--- src/rtl/adc_frame_pkg.sv ---
// Shared types and constants for the ADC frame packer.
// FRAME_CHECKSUM_EN selects the 4-byte (checksummed) frame; undefined gives 3 bytes.
package adc_frame_pkg;

    typedef enum logic [1:0] {
        IDLE = 2'd0,
        SEND = 2'd1,
        DONE = 2'd2
    } state_e;

    localparam logic [7:0]  SYNC_BYTE     = 8'hA5;
    localparam int unsigned FRAME_LEN_MAX = 4;
    localparam int unsigned IDX_W         = $clog2(FRAME_LEN_MAX);

    localparam int unsigned SEQ_MSB  = 7;
    localparam int unsigned SEQ_LSB  = 3;
    localparam int unsigned CHAN_MSB = 2;
    localparam int unsigned CHAN_LSB = 0;

`ifdef FRAME_CHECKSUM_EN
    localparam logic [IDX_W-1:0] LAST_IDX = IDX_W'(3);
`else
    localparam logic [IDX_W-1:0] LAST_IDX = IDX_W'(2);
`endif

    function automatic logic [7:0] make_header(input logic [4:0] seq, input logic [2:0] chan);
        logic [7:0] h;
        h = '0;
        h[SEQ_MSB:SEQ_LSB]   = seq;
        h[CHAN_MSB:CHAN_LSB] = chan;
        return h;
    endfunction

endpackage

--- src/rtl/sync_2ff.sv ---
// Generic two-flop synchronizer with asynchronous active-low reset (flops clear to 0).
module sync_2ff #(
    parameter int unsigned WIDTH = 1
) (
    input  logic             clk,
    input  logic             rst_n,
    input  logic [WIDTH-1:0] d,
    output logic [WIDTH-1:0] q
);

    logic [WIDTH-1:0] meta_q, meta_d;
    logic [WIDTH-1:0] sync_q, sync_d;

    always_comb begin
        meta_d = d;
        sync_d = meta_q;
    end

    always_ff @(posedge clk or negedge rst_n) begin
        if (!rst_n) begin
            meta_q <= '0;
            sync_q <= '0;
        end else begin
            meta_q <= meta_d;
            sync_q <= sync_d;
        end
    end

    assign q = sync_q;

endmodule

--- src/rtl/adc_frame_packer.sv ---
// Packs ADC samples into SYNC/header/data[/checksum] byte frames for a UART transmitter.
// Checksum byte is built only when FRAME_CHECKSUM_EN is defined.
module adc_frame_packer
    import adc_frame_pkg::*;
(
    input  logic       clk,
    input  logic       rst_n,
    input  logic       sample_valid,
    input  logic [7:0] sample_data,
    input  logic [2:0] sample_chan,
    input  logic       tx_ready,
    output logic       tx_send,
    output logic [7:0] tx_data,
    output logic       busy,
    output logic [7:0] overrun_count
);

    state_e           state_q, state_d;
    logic [IDX_W-1:0] idx_q, idx_d;
    logic [4:0]       seq_q, seq_d;
    logic [7:0]       tx_data_q, tx_data_d;
    logic [7:0]       frame_data_q, frame_data_d;
    logic [2:0]       frame_chan_q, frame_chan_d;
    logic             pend_q, pend_d;
    logic [7:0]       hold_data_q, hold_data_d;
    logic [2:0]       hold_chan_q, hold_chan_d;
    logic [7:0]       overrun_q, overrun_d;

    logic             tx_ready_s;
    logic             transfer;
    logic [IDX_W-1:0] nxt_idx;
    logic [7:0]       header;
    logic [7:0]       next_byte;

    sync_2ff #(
        .WIDTH (1)
    ) u_ready_sync (
        .clk   (clk),
        .rst_n (rst_n),
        .d     (tx_ready),
        .q     (tx_ready_s)
    );

    // Byte that follows the current one; header uses the frame's own seq value.
    always_comb begin
        nxt_idx   = idx_q + IDX_W'(1);
        header    = make_header(seq_q, frame_chan_q);
        next_byte = SYNC_BYTE;
        case (nxt_idx)
            IDX_W'(1): next_byte = header;
            IDX_W'(2): next_byte = frame_data_q;
`ifdef FRAME_CHECKSUM_EN
            IDX_W'(3): next_byte = 8'd0 - (header + frame_data_q);
`endif
            default:   next_byte = SYNC_BYTE;
        endcase
    end

    always_comb begin
        state_d      = state_q;
        idx_d        = idx_q;
        seq_d        = seq_q;
        tx_data_d    = tx_data_q;
        frame_data_d = frame_data_q;
        frame_chan_d = frame_chan_q;
        pend_d       = pend_q;
        hold_data_d  = hold_data_q;
        hold_chan_d  = hold_chan_q;
        overrun_d    = overrun_q;
        transfer     = 1'b0;

        case (state_q)
            IDLE: begin
                if (pend_q) begin
                    transfer     = 1'b1;
                    frame_data_d = hold_data_q;
                    frame_chan_d = hold_chan_q;
                    idx_d        = '0;
                    tx_data_d    = SYNC_BYTE;
                    state_d      = SEND;
                end
            end
            SEND: begin
                if (!tx_ready_s) begin
                    state_d = DONE;
                end
            end
            DONE: begin
                if (tx_ready_s) begin
                    if (idx_q == LAST_IDX) begin
                        seq_d   = seq_q + 5'd1;
                        state_d = IDLE;
                    end else begin
                        idx_d     = nxt_idx;
                        tx_data_d = next_byte;
                        state_d   = SEND;
                    end
                end
            end
            default: state_d = IDLE;
        endcase

        // A transfer frees the holding register in the same cycle a new sample may land in it.
        if (transfer) begin
            pend_d = 1'b0;
        end
        if (sample_valid) begin
            if (pend_q && !transfer) begin
                if (overrun_q != '1) begin
                    overrun_d = overrun_q + 8'd1;
                end
            end else begin
                pend_d      = 1'b1;
                hold_data_d = sample_data;
                hold_chan_d = sample_chan;
            end
        end
    end

    always_ff @(posedge clk or negedge rst_n) begin
        if (!rst_n) begin
            state_q      <= IDLE;
            idx_q        <= '0;
            seq_q        <= '0;
            tx_data_q    <= '0;
            frame_data_q <= '0;
            frame_chan_q <= '0;
            pend_q       <= 1'b0;
            hold_data_q  <= '0;
            hold_chan_q  <= '0;
            overrun_q    <= '0;
        end else begin
            state_q      <= state_d;
            idx_q        <= idx_d;
            seq_q        <= seq_d;
            tx_data_q    <= tx_data_d;
            frame_data_q <= frame_data_d;
            frame_chan_q <= frame_chan_d;
            pend_q       <= pend_d;
            hold_data_q  <= hold_data_d;
            hold_chan_q  <= hold_chan_d;
            overrun_q    <= overrun_d;
        end
    end

    assign tx_send       = (state_q == SEND);
    assign tx_data       = tx_data_q;
    assign busy          = (state_q != IDLE) | pend_q;
    assign overrun_count = overrun_q;

endmodule

--- config.mk ---
export PLATFORM = asap7
export DESIGN_NAME = adc_frame_packer
export DESIGN_NICKNAME = d
export VERILOG_FILES = /design/src/rtl/adc_frame_pkg.sv /design/src/rtl/sync_2ff.sv /design/src/rtl/adc_frame_packer.sv
export SDC_FILE = /design/constraint.sdc
export NUM_CORES = 1
export LEC_CHECK = 0
export BUFFER_PORTS_ARGS = -buffer_cell BUFx2_ASAP7_75t_R
export CAP_MARGIN = 20
export CORE_AREA = 1 1 10 10.2
export CORNER = TC
export CTS_CLUSTER_DIAMETER = 8
export DETAILED_ROUTE_END_ITERATION = 8
export DIE_AREA = 0 0 11 11.2
export PLACE_DENSITY = 0.72
export SLEW_MARGIN = 20
export SYNTH_ARGS = -nofsm -noshare
export SYNTH_HDL_FRONTEND = slang
export SYNTH_HIERARCHICAL = 1
export SYNTH_MINIMUM_KEEP_SIZE = 0
export SYNTH_SLANG_ARGS = --single-unit
--- constraint.sdc ---
# times in ps, capacitances in fF
create_clock -name clk -period 360 [get_ports clk]
set_clock_uncertainty 10 [all_clocks]
set_input_delay 108 -clock clk [delete_from_list [all_inputs] [get_ports clk]]
set_output_delay 108 -clock clk [all_outputs]
set_load 10 [all_outputs]
# Word-level counts from Yosys, hierarchy flattened

Index checks and enable logic that the tools add are counted.

Register bits after elaboration: 50
Logic and storage cells: 57

$add $sub $neg: 3
Equal/unequal tests: 10
Muxes and demuxes: 19
Bitwise gates (word level): 2
Reductions and logical operators: 11

Operators by type and width:

| kind                                                             | count |
|---|---|
| 8-bit case mux with 2 select lines                               | 2 |
| 8-bit 2-to-1 mux                                                 | 3 |
| 2-bit 2-to-1 mux                                                 | 6 |
| 3-bit AND reduction                                              | 3 |
| 8-bit by 1-bit adder with 8-bit output (second input constant)   | 1 |
| 8-bit != test (second input constant)                            | 1 |
| 2-bit == test (second input constant)                            | 3 |
| 1-bit 2-to-1 mux                                                 | 6 |
| 2-bit != test (second input constant)                            | 3 |
| 2-bit case mux with 3 select lines                               | 1 |
| 5-bit by 1-bit adder with 5-bit output (second input constant)   | 1 |
| 2-bit by 1-bit == test with 1-bit output (second input constant) | 2 |
| 2-bit case mux with 2 select lines                               | 1 |
| 2-bit AND reduction                                              | 2 |
| 4-bit AND reduction                                              | 1 |
| 2-bit nonzero test                                               | 2 |
| 2-bit by 1-bit adder with 2-bit output (second input constant)   | 1 |
| 2-bit logical NOT                                                | 1 |
| 2-bit by 1-bit != test with 1-bit output (second input constant) | 1 |
| 1-bit logical AND                                                | 1 |
| 1-bit logical NOT                                                | 1 |
| 1-bit NOT                                                        | 1 |
| 1-bit OR                                                         | 1 |

# Longest topological paths before layout

Gate-level depths: netlist of run 1.

Depth after elaboration: 6
Mapped depth: 6
Mapped depth without buffers: 5

# Cells and area by module

The synthesis of run 1 kept the hierarchy.

Modules (own cells, without submodules):

| module           | times used | cells each | area an instance (um2) |
|---|---|---|---|
| adc_frame_packer | 1          | 227        | 34.438 |
| sync_2ff         | 1          | 5          | 0.948 |

# Least setup slack after synthesis of run 1

No wires, ideal clock.

Path type: reg2out
From: register state_q[1]
To: output busy
Arrival time: 158.1 ps
Slack: 83.9 ps
Stages on the path, launching flop included: 4
Buffers on the path: 1
Cells stage by stage: DFFASRHQNx1 > BUFx2 > AND3x1 > INVx1

Word-level cells in the longest chain between the ends: 2

Ends and longest elaborated chain:

| element                | line                    | source |
|---|---|---|
| from (decl)            | adc_frame_packer.sv:18  | `state_e state_q, state_d;` |
| from (signal assigned) | adc_frame_packer.sv:133 | `state_q <= state_d;` |
| 2-bit nonzero test     | adc_frame_packer.sv:148 | `assign busy = (state_q != IDLE) \| pend_q;` |
| 1-bit OR               | adc_frame_packer.sv:148 |  |
| to (decl)              | adc_frame_packer.sv:14  | `output logic busy,` |

No other way between the ends.

# Worst setup path after layout of run 1

From: register state_q[0]
To: output tx_send

Word-level cells in the longest chain between the ends: 1

Ends and longest elaborated chain:

| element                                  | line                    | source |
|---|---|---|
| 2-bit by 1-bit == test with 1-bit output | adc_frame_packer.sv:146 | `assign tx_send = (state_q == SEND);` |
| to (decl)                                | adc_frame_packer.sv:12  | `output logic tx_send,` |

No other way between the ends.

==> run summary, run 1 <==
Status -> completed
Hold WC Path Type -> input pin to flip-flop
Simple-Gate Fraction of Synth Area -> 0.2118
Critical Path Slowest Stage Cell -> DFFASRHQNx1
Hold Vio Cnt, Final -> 0
Seq/Total Area, Yosys -> 0.5356
Crit path cell chain -> INVx3 > AND2x2 > BUFx2
Dpl cells -> 370
Beginning of the worst hold path -> tx_ready
Max Cap Violations -> 0
Largest family of logic cells by synthesized area -> simple AND/OR/NAND/NOR gates
Adder-cell area share of the yosys netlist -> 0
Xor/xnor cell area share of the yosys netlist -> 0.02266
Rows -> 33
Psw -> 350.1 uW
Layout Cells excl Fill -> 382
Critical path type -> flip-flop to primary output
Max incr delay on CP -> 84 ps
Final setup fails -> 0
Synth area leaders -> DFFASRHQNx1 54%, AND2x2 6.2%, AOI21x1 5.9%
Fillers -> 462
Power Internal -> 432.9 uW
Reg power frac -> 0.391
Clock power share -> 0.104
Port buffer count -> 32
DRT Pass-1 Iters -> 4
Synth Register Bits -> 50
Final wirelength -> 531 um
Comb pwr share -> 0.505
Rel. slew slack -> 0.6096
Cell variety after synth -> 26
GR Overflow Total -> 0
Crit path launch type -> flip-flop
Full die area -> 123.2 um2
Req. time, crit path -> 242 ps
Die Wd -> 11 um
Multi-input gate area -> 14.13 um2
Largest net degree at the start of global routing -> 29
Post-route ant nets -> 0
Sw Ratio -> 0.4471
Leakage -> 0.02737 uW
Cell taking the most area after synthesis -> DFFASRHQNx1
Clock sink count -> 50
Area Growth Syn to Fin -> 19.41%
Residual DRC -> 0
Power density cells -> 18530 nW/um2
Vias in the first global route -> 2124
Fmax -> 2895 MHz
Cts bufs inserted -> 5
Share of layout cells above drive strength 1 -> 0.3070
Reg2Reg Depth -> 4
CTS clk-pin slew, worst paths -> 45 ps
Min cycle time layout -> 345.4 ps
WP buf/inv -> 2
Final Cell Area -> 42.25 um2
Htree depth -> 2
Hold slack -> 32.76 ps
Final nets -> 330
Initial Utilization -> 0.4431
Mapped Area -> 35.39 um2
Ys async rst share -> 1.000
RSZ-0062 raised after global routing -> no
Io pins -> 33
Maximum clock path buffer count -> 2
Slew at the pin with the worst max-slew slack -> 124.9 ps
Post-CTS Hold Buffers -> 0
Most numerous cell in the Yosys netlist -> DFFASRHQNx1
Hold path cells -> 1
Via count -> 2203
Die span in y -> 11.20 um
Hpwl dp -> 403.7 um
Core ar. -> 79.87 um2
Max-slew violations -> 0
Drt initial violations -> 41
Share of the synthesized area in the top cell type -> 0.5356
First-pass GRT wire length -> 925 um
YS warnings -> 33
CTS tree -> built
Compound-Gate Fraction of Synth Area -> 0.1648
FF/Latch Area -> 18.95 um2
Crit path DAT -> 227 ps
Total GRT Usage -> 0.05625
R2R Path Start -> state_q[1]$_DFFE_PN0P_
Most frequent cells after synthesis -> 50 x DFFASRHQNx1, 25 x AND2x2, 23 x INVx1
Clk root buf -> BUFx2
Routability cong. -> 0.5434
Setup TNS -> 0 ps
Crit-path leading delay family -> flip-flops
Syn_area_per_cell -> 0.1525 um2
Crit end category -> primary output
Worst skew pair latency -> 57 ps
Worst slack at placement -> 61.16 ps
R2r endpoint -> seq_q[4]$_DFFE_PN0P_
Vias per std cell -> 5.767
R2R Setup Slk -> 67 ps
Final Cycle Share -> 0.9594
Post-synth top flop -> DFFASRHQNx1
Peak VDD IR -> 4073 uV
Setup ws final -> 14.63 ps
Largest fanout on the critical path -> 7
Syn Inst Count -> 232
Hold Path Sink -> u_ready_sync/meta_q$_DFF_PN0_
# diodes -> 0
Wire per inst -> 1.390 um
Placed cell areas -> 41.16 um2
[layout make-up]
cell class | count | area share
sequential | 50 | 0.4486
multi-input combinational | 142 | 0.3344
timing repair buffer | 40 | 0.07315
tie | 50 | 0.05176
tap | 66 | 0.04555
inverter | 26 | 0.02899
clock buffer | 7 | 0.01518
clock inverter | 1 | 0.002415
[how the worst max path moves through the flow]
stage / slack, ps / cells after the start / endpoint / from
floorplan: 84 / 3 / busy / state_q[1]$_DFFE_PN0P_
global placement: 63 / 3 / tx_send / state_q[0]$_DFFE_PN0P_
detailed placement: 61 / 3 / tx_send / state_q[0]$_DFFE_PN0P_
CTS: 0.6 / 3 / busy / state_q[1]$_DFFE_PN0P_
global route: 8 / 3 / busy / pend_q$_DFF_PN0_
finish: 15 / 3 / tx_send / state_q[0]$_DFFE_PN0P_
[logic make-up after synthesis]
kind of cell | Yosys count
flops | 50
simple gates | 81
compound gates | 56
other cells | 2
xor+xnor | 5
buf+inv | 38
[metrics by stage]
stage          total power [uW]  utilization
2_1_floorplan             651.4            -
4_1_cts                   783.6       0.5268
6_report                  783.1       0.5290
3_5_place_dp              700.3       0.5153
3_3_place_gp              696.6       0.5153
5_1_grt                   814.0       0.5290
[cell usage in the layout (no fill, tap or decap), drive strengths merged, types with 10 or more instances in the layout]
cell type   n
DFFASRHQN  50
TIEHI      50
BUF        47
INV        27
AND2       25
AO21       20
AOI21      18
NOR2       17
NAND2      11
OA21       10
[power by group through the flow]
stage | sequential (uW) | combinational [uW] | clock, uW
2_1_floorplan | 300 | 351 | 0
3_3_place_gp | 316 | 381 | 0
3_5_place_dp | 317 | 383 | 0
4_1_cts | 308 | 392 | 83.5
5_1_grt | 311 | 415 | 88.1
6_report | 306 | 395 | 81.7
[worst register-to-register path, stage by stage (launching register included)]
cell,delay [ps]
DFFASRHQNx1,87
BUFx3,35
OR5x1,56
OR5x1,55
XOR2x2,35
[what timing repair did]
action	4_1_cts	5_1_grt
setup buffers	2	2
gates cloned	0	0
setup endpoints to repair	1	2
resized for setup	0	0
endpoints found under the hold margin	0	0
[flip-flops by register name, indices dropped and copies added, names as in the netlist, 2 cells and up]
signal	flops
frame_chan_q	3
frame_data_q	8
hold_chan_q	3
hold_data_q	8
idx_q	2
overrun_count	8
seq_q	5
state_q	2
tx_data	8
[routing by layer]
layer	wire length, um	GRT usage	vias to the layer above
M7	0	0	-
M6	0	0	0
M5	22	0.02163	0
M4	38	0.01721	26
M3	252	0.1082	112
M2	218	0.1295	1189
M1	-	-	876
Note: power is estimated with default switching activity, not from simulation.
==> run 2: changes to the inputs <==
--- a/config.mk
+++ b/config.mk
@@ -7,12 +7,13 @@
 export LEC_CHECK = 0
 export BUFFER_PORTS_ARGS = -buffer_cell BUFx2_ASAP7_75t_R
 export CAP_MARGIN = 20
-export CORE_AREA = 1 1 10 10.2
+export CORE_AREA = 1 1 9.2 9.4
 export CORNER = TC
 export CTS_CLUSTER_DIAMETER = 8
 export DETAILED_ROUTE_END_ITERATION = 8
-export DIE_AREA = 0 0 11 11.2
-export PLACE_DENSITY = 0.72
+export DIE_AREA = 0 0 10.2 10.4
+export PLACE_DENSITY = 0.83
+export RECOVER_POWER = 50
 export SLEW_MARGIN = 20
 export SYNTH_ARGS = -nofsm -noshare
 export SYNTH_HDL_FRONTEND = slang
==> run summary, run 2 (same netlist as run 1, synthesis figures left out) <==
R2R Path Start -> u_ready_sync/q$_DFF_PN0_
Comb pwr share -> 0.504 (about the same)
Commonest cells after routing, fill and taps aside -> 50 x DFFASRHQNx1, 50 x TIEHIx1, 40 x BUFx2
Critical Path Slowest Stage Cell -> DFFASRHQNx1
Min cycle time layout -> 349.0 ps (+3.581 ps)
Max Cap Violations -> 0 (unchanged)
Htree depth -> 2 (unchanged)
Via count -> 2219 (+0.73%)
Die span in y -> 10.40 um (-7.1%)
Setup bufs post-CTS -> 1 (-1)
RSZ-0062 raised after global routing -> no
Post-CTS Hold Buffers -> 0 (unchanged)
Hold path cells -> 1 (unchanged)
Core ar. -> 66.05 um2 (-17%)
Final wirelength -> 522 um (-1.7%)
Vias in the first global route -> 2103 (-0.99%)
CTS tree -> built
# diodes -> 0 (unchanged)
Area Growth Syn to Fin -> 17.68%
Crit end category -> primary output
Port buffer count -> 32 (unchanged)
Peak VDD IR -> 3847 uV (-5.5%)
Hold WC Path Type -> input pin to flip-flop
First-pass GRT wire length -> 908 um (-1.8%)
Crit path DAT -> 231 ps (+4 ps)
Power density cells -> 18520 nW/um2 (about the same)
Worst skew pair latency -> 59 ps (+3 ps)
Max-slew violations -> 0 (unchanged)
Residual DRC -> 0 (unchanged)
Post-route ant nets -> 0 (unchanged)
Setup TNS -> 0 ps (unchanged)
Io pins -> 33 (unchanged)
Final setup fails -> 0 (unchanged)
Req. time, crit path -> 242 ps (about the same)
Hold Path Sink -> u_ready_sync/meta_q$_DFF_PN0_
Cts bufs inserted -> 5 (unchanged)
Reg power frac -> 0.398 (+0.007)
Vias per std cell -> 5.949 (+3.2%)
Total GRT Usage -> 0.06546 (+0.009217)
Drt initial violations -> 53 (+29%)
M4 wire length -> 43 um (+13%)
Rel. slew slack -> 0.5212 (-0.08842)
Fillers -> 368 (-20%)
Slew at the pin with the worst max-slew slack -> 153.2 ps (+28.30 ps)
R2r endpoint -> seq_q[4]$_DFFE_PN0P_
Psw -> 355.1 uW (+1.4%)
Full die area -> 106.1 um2 (-14%)
Cts repair resizes -> 0 (unchanged)
Crit path cell chain -> INVx3 > AND2x2 > BUFx2
Status -> completed
R2R Setup Slk -> 67 ps (about the same)
Leakage -> 0.02659 uW (-2.8%)
Hold slack -> 29.60 ps (-3.163 ps)
Power Internal -> 416.0 uW (-3.9%)
Wire per inst -> 1.399 um (+0.68%)
Beginning of the worst hold path -> tx_ready
Rows -> 30 (-9.1%)
Clk root buf -> BUFx2
Clock sink count -> 50 (unchanged)
Routability cong. -> 0.5576 (+2.6%)
Critical path type -> flip-flop to primary output
Sw Ratio -> 0.4605 (+0.01339)
Reg2Reg Depth -> 5 (+1)
DRT Pass-1 Iters -> 4 (unchanged)
Largest fanout on the critical path -> 7 (unchanged)
Final Cycle Share -> 0.9693 (+0.009946)
M3 Routed Length -> 260 um (+3.2%)
Hpwl dp -> 408.1 um (+1.1%)
Largest net degree at the start of global routing -> 37 (+28%)
Die Wd -> 10.20 um (-7.3%)
Hold Vio Cnt, Final -> 0 (unchanged)
Crit path launch type -> flip-flop
M2 WL -> 196 um (-10%)
Initial Utilization -> 0.5358 (+0.09272)
Fmax -> 2866 MHz (-1.0%)
Clock power share -> 0.098 (-0.006)
Maximum clock path buffer count -> 2 (unchanged)
GR Overflow Total -> 0 (unchanged)
Max incr delay on CP -> 83 ps (about the same)
Final nets -> 327 (-0.91%)
CTS clk-pin slew, worst paths -> 48 ps (+3 ps)
Share of layout cells above drive strength 1 -> 0.3003 (-0.006643)
[run 2: changes by cell type in the layout (fill, tap and decap cells not counted)]
cell    change
BUFx10      -1
BUFx6f      -1
BUFx3       -5
INVx4       +1
INVx6       +1
BUFx2       +2
[run 2: layout make-up]
cell class              instances  area [um2]  share of cell area
flip-flops and latches         50       18.95              0.4552
inverters                      26       1.225             0.02941
multi-input cells             142       14.13              0.3393
well taps                      60       1.750             0.04202
clock inverters                 3      0.3062            0.007353
tie cells                      50       2.187             0.05252
clock buffers                   5      0.3645            0.008753
repair buffers                 37       2.726             0.06548
[run 2: how the worst max path moves through the flow]
stage | cells past startpoint | slack [ps] | from | to
after floorplan | 3 | 84 | state_q[1]$_DFFE_PN0P_ | busy
after global placement | 3 | 72 | state_q[1]$_DFFE_PN0P_ | busy
after detailed placement | 3 | 68 | state_q[1]$_DFFE_PN0P_ | busy
after CTS | 3 | 11 | pend_q$_DFF_PN0_ | busy
after global routing | 3 | 1 | pend_q$_DFF_PN0_ | busy
final | 3 | 11 | state_q[0]$_DFFE_PN0P_ | tx_send
[run 2: critical path: cells and delay by family (launching register included)]
| kind | cells | cell delay [ps] |
|---|---|---|
| buffers and inverters | 2 | 59 |
| DFF | 1 | 83 |
| and+or+nand+nor | 1 | 27 |
[run 2: power groups by stage]
| stage | combinational (uW) | sequential [uW] | clock (uW) |
|---|---|---|---|
| 5_1_grt | 406 | 312 | 82.0 |
| 3_5_place_dp | 386 | 317 | 0 |
| 2_1_floorplan | 351 | 300 | 0 |
| 4_1_cts | 392 | 307 | 76.9 |
| 3_3_place_gp | 381 | 315 | 0 |
| 6_report | 388 | 307 | 75.6 |
[run 2: per-layer routing]
layer	track usage	up-vias	share of wire
M2	0.1533	1217	0.38
M6	0	0	0
M4	0.02437	23	0.082
M7	0	-	0
M5	0.02352	0	0.040
M3	0.1234	109	0.50
M1	-	870	-
[run 2: per-stage QoR]
step	total power, uW	setup slack [ps]	area (um2)	cells	utilization
after floorplan	651.4	83.95	37.49	280	-
final	771.1	11.05	41.64	373	0.6305
after global routing	800.8	1.398	41.64	373	0.6305
after global placement	695.8	72.19	40.98	364	0.6205
after detailed placement	703.1	68.40	40.98	364	0.6205
after CTS	776.4	11.21	41.74	373	0.6320
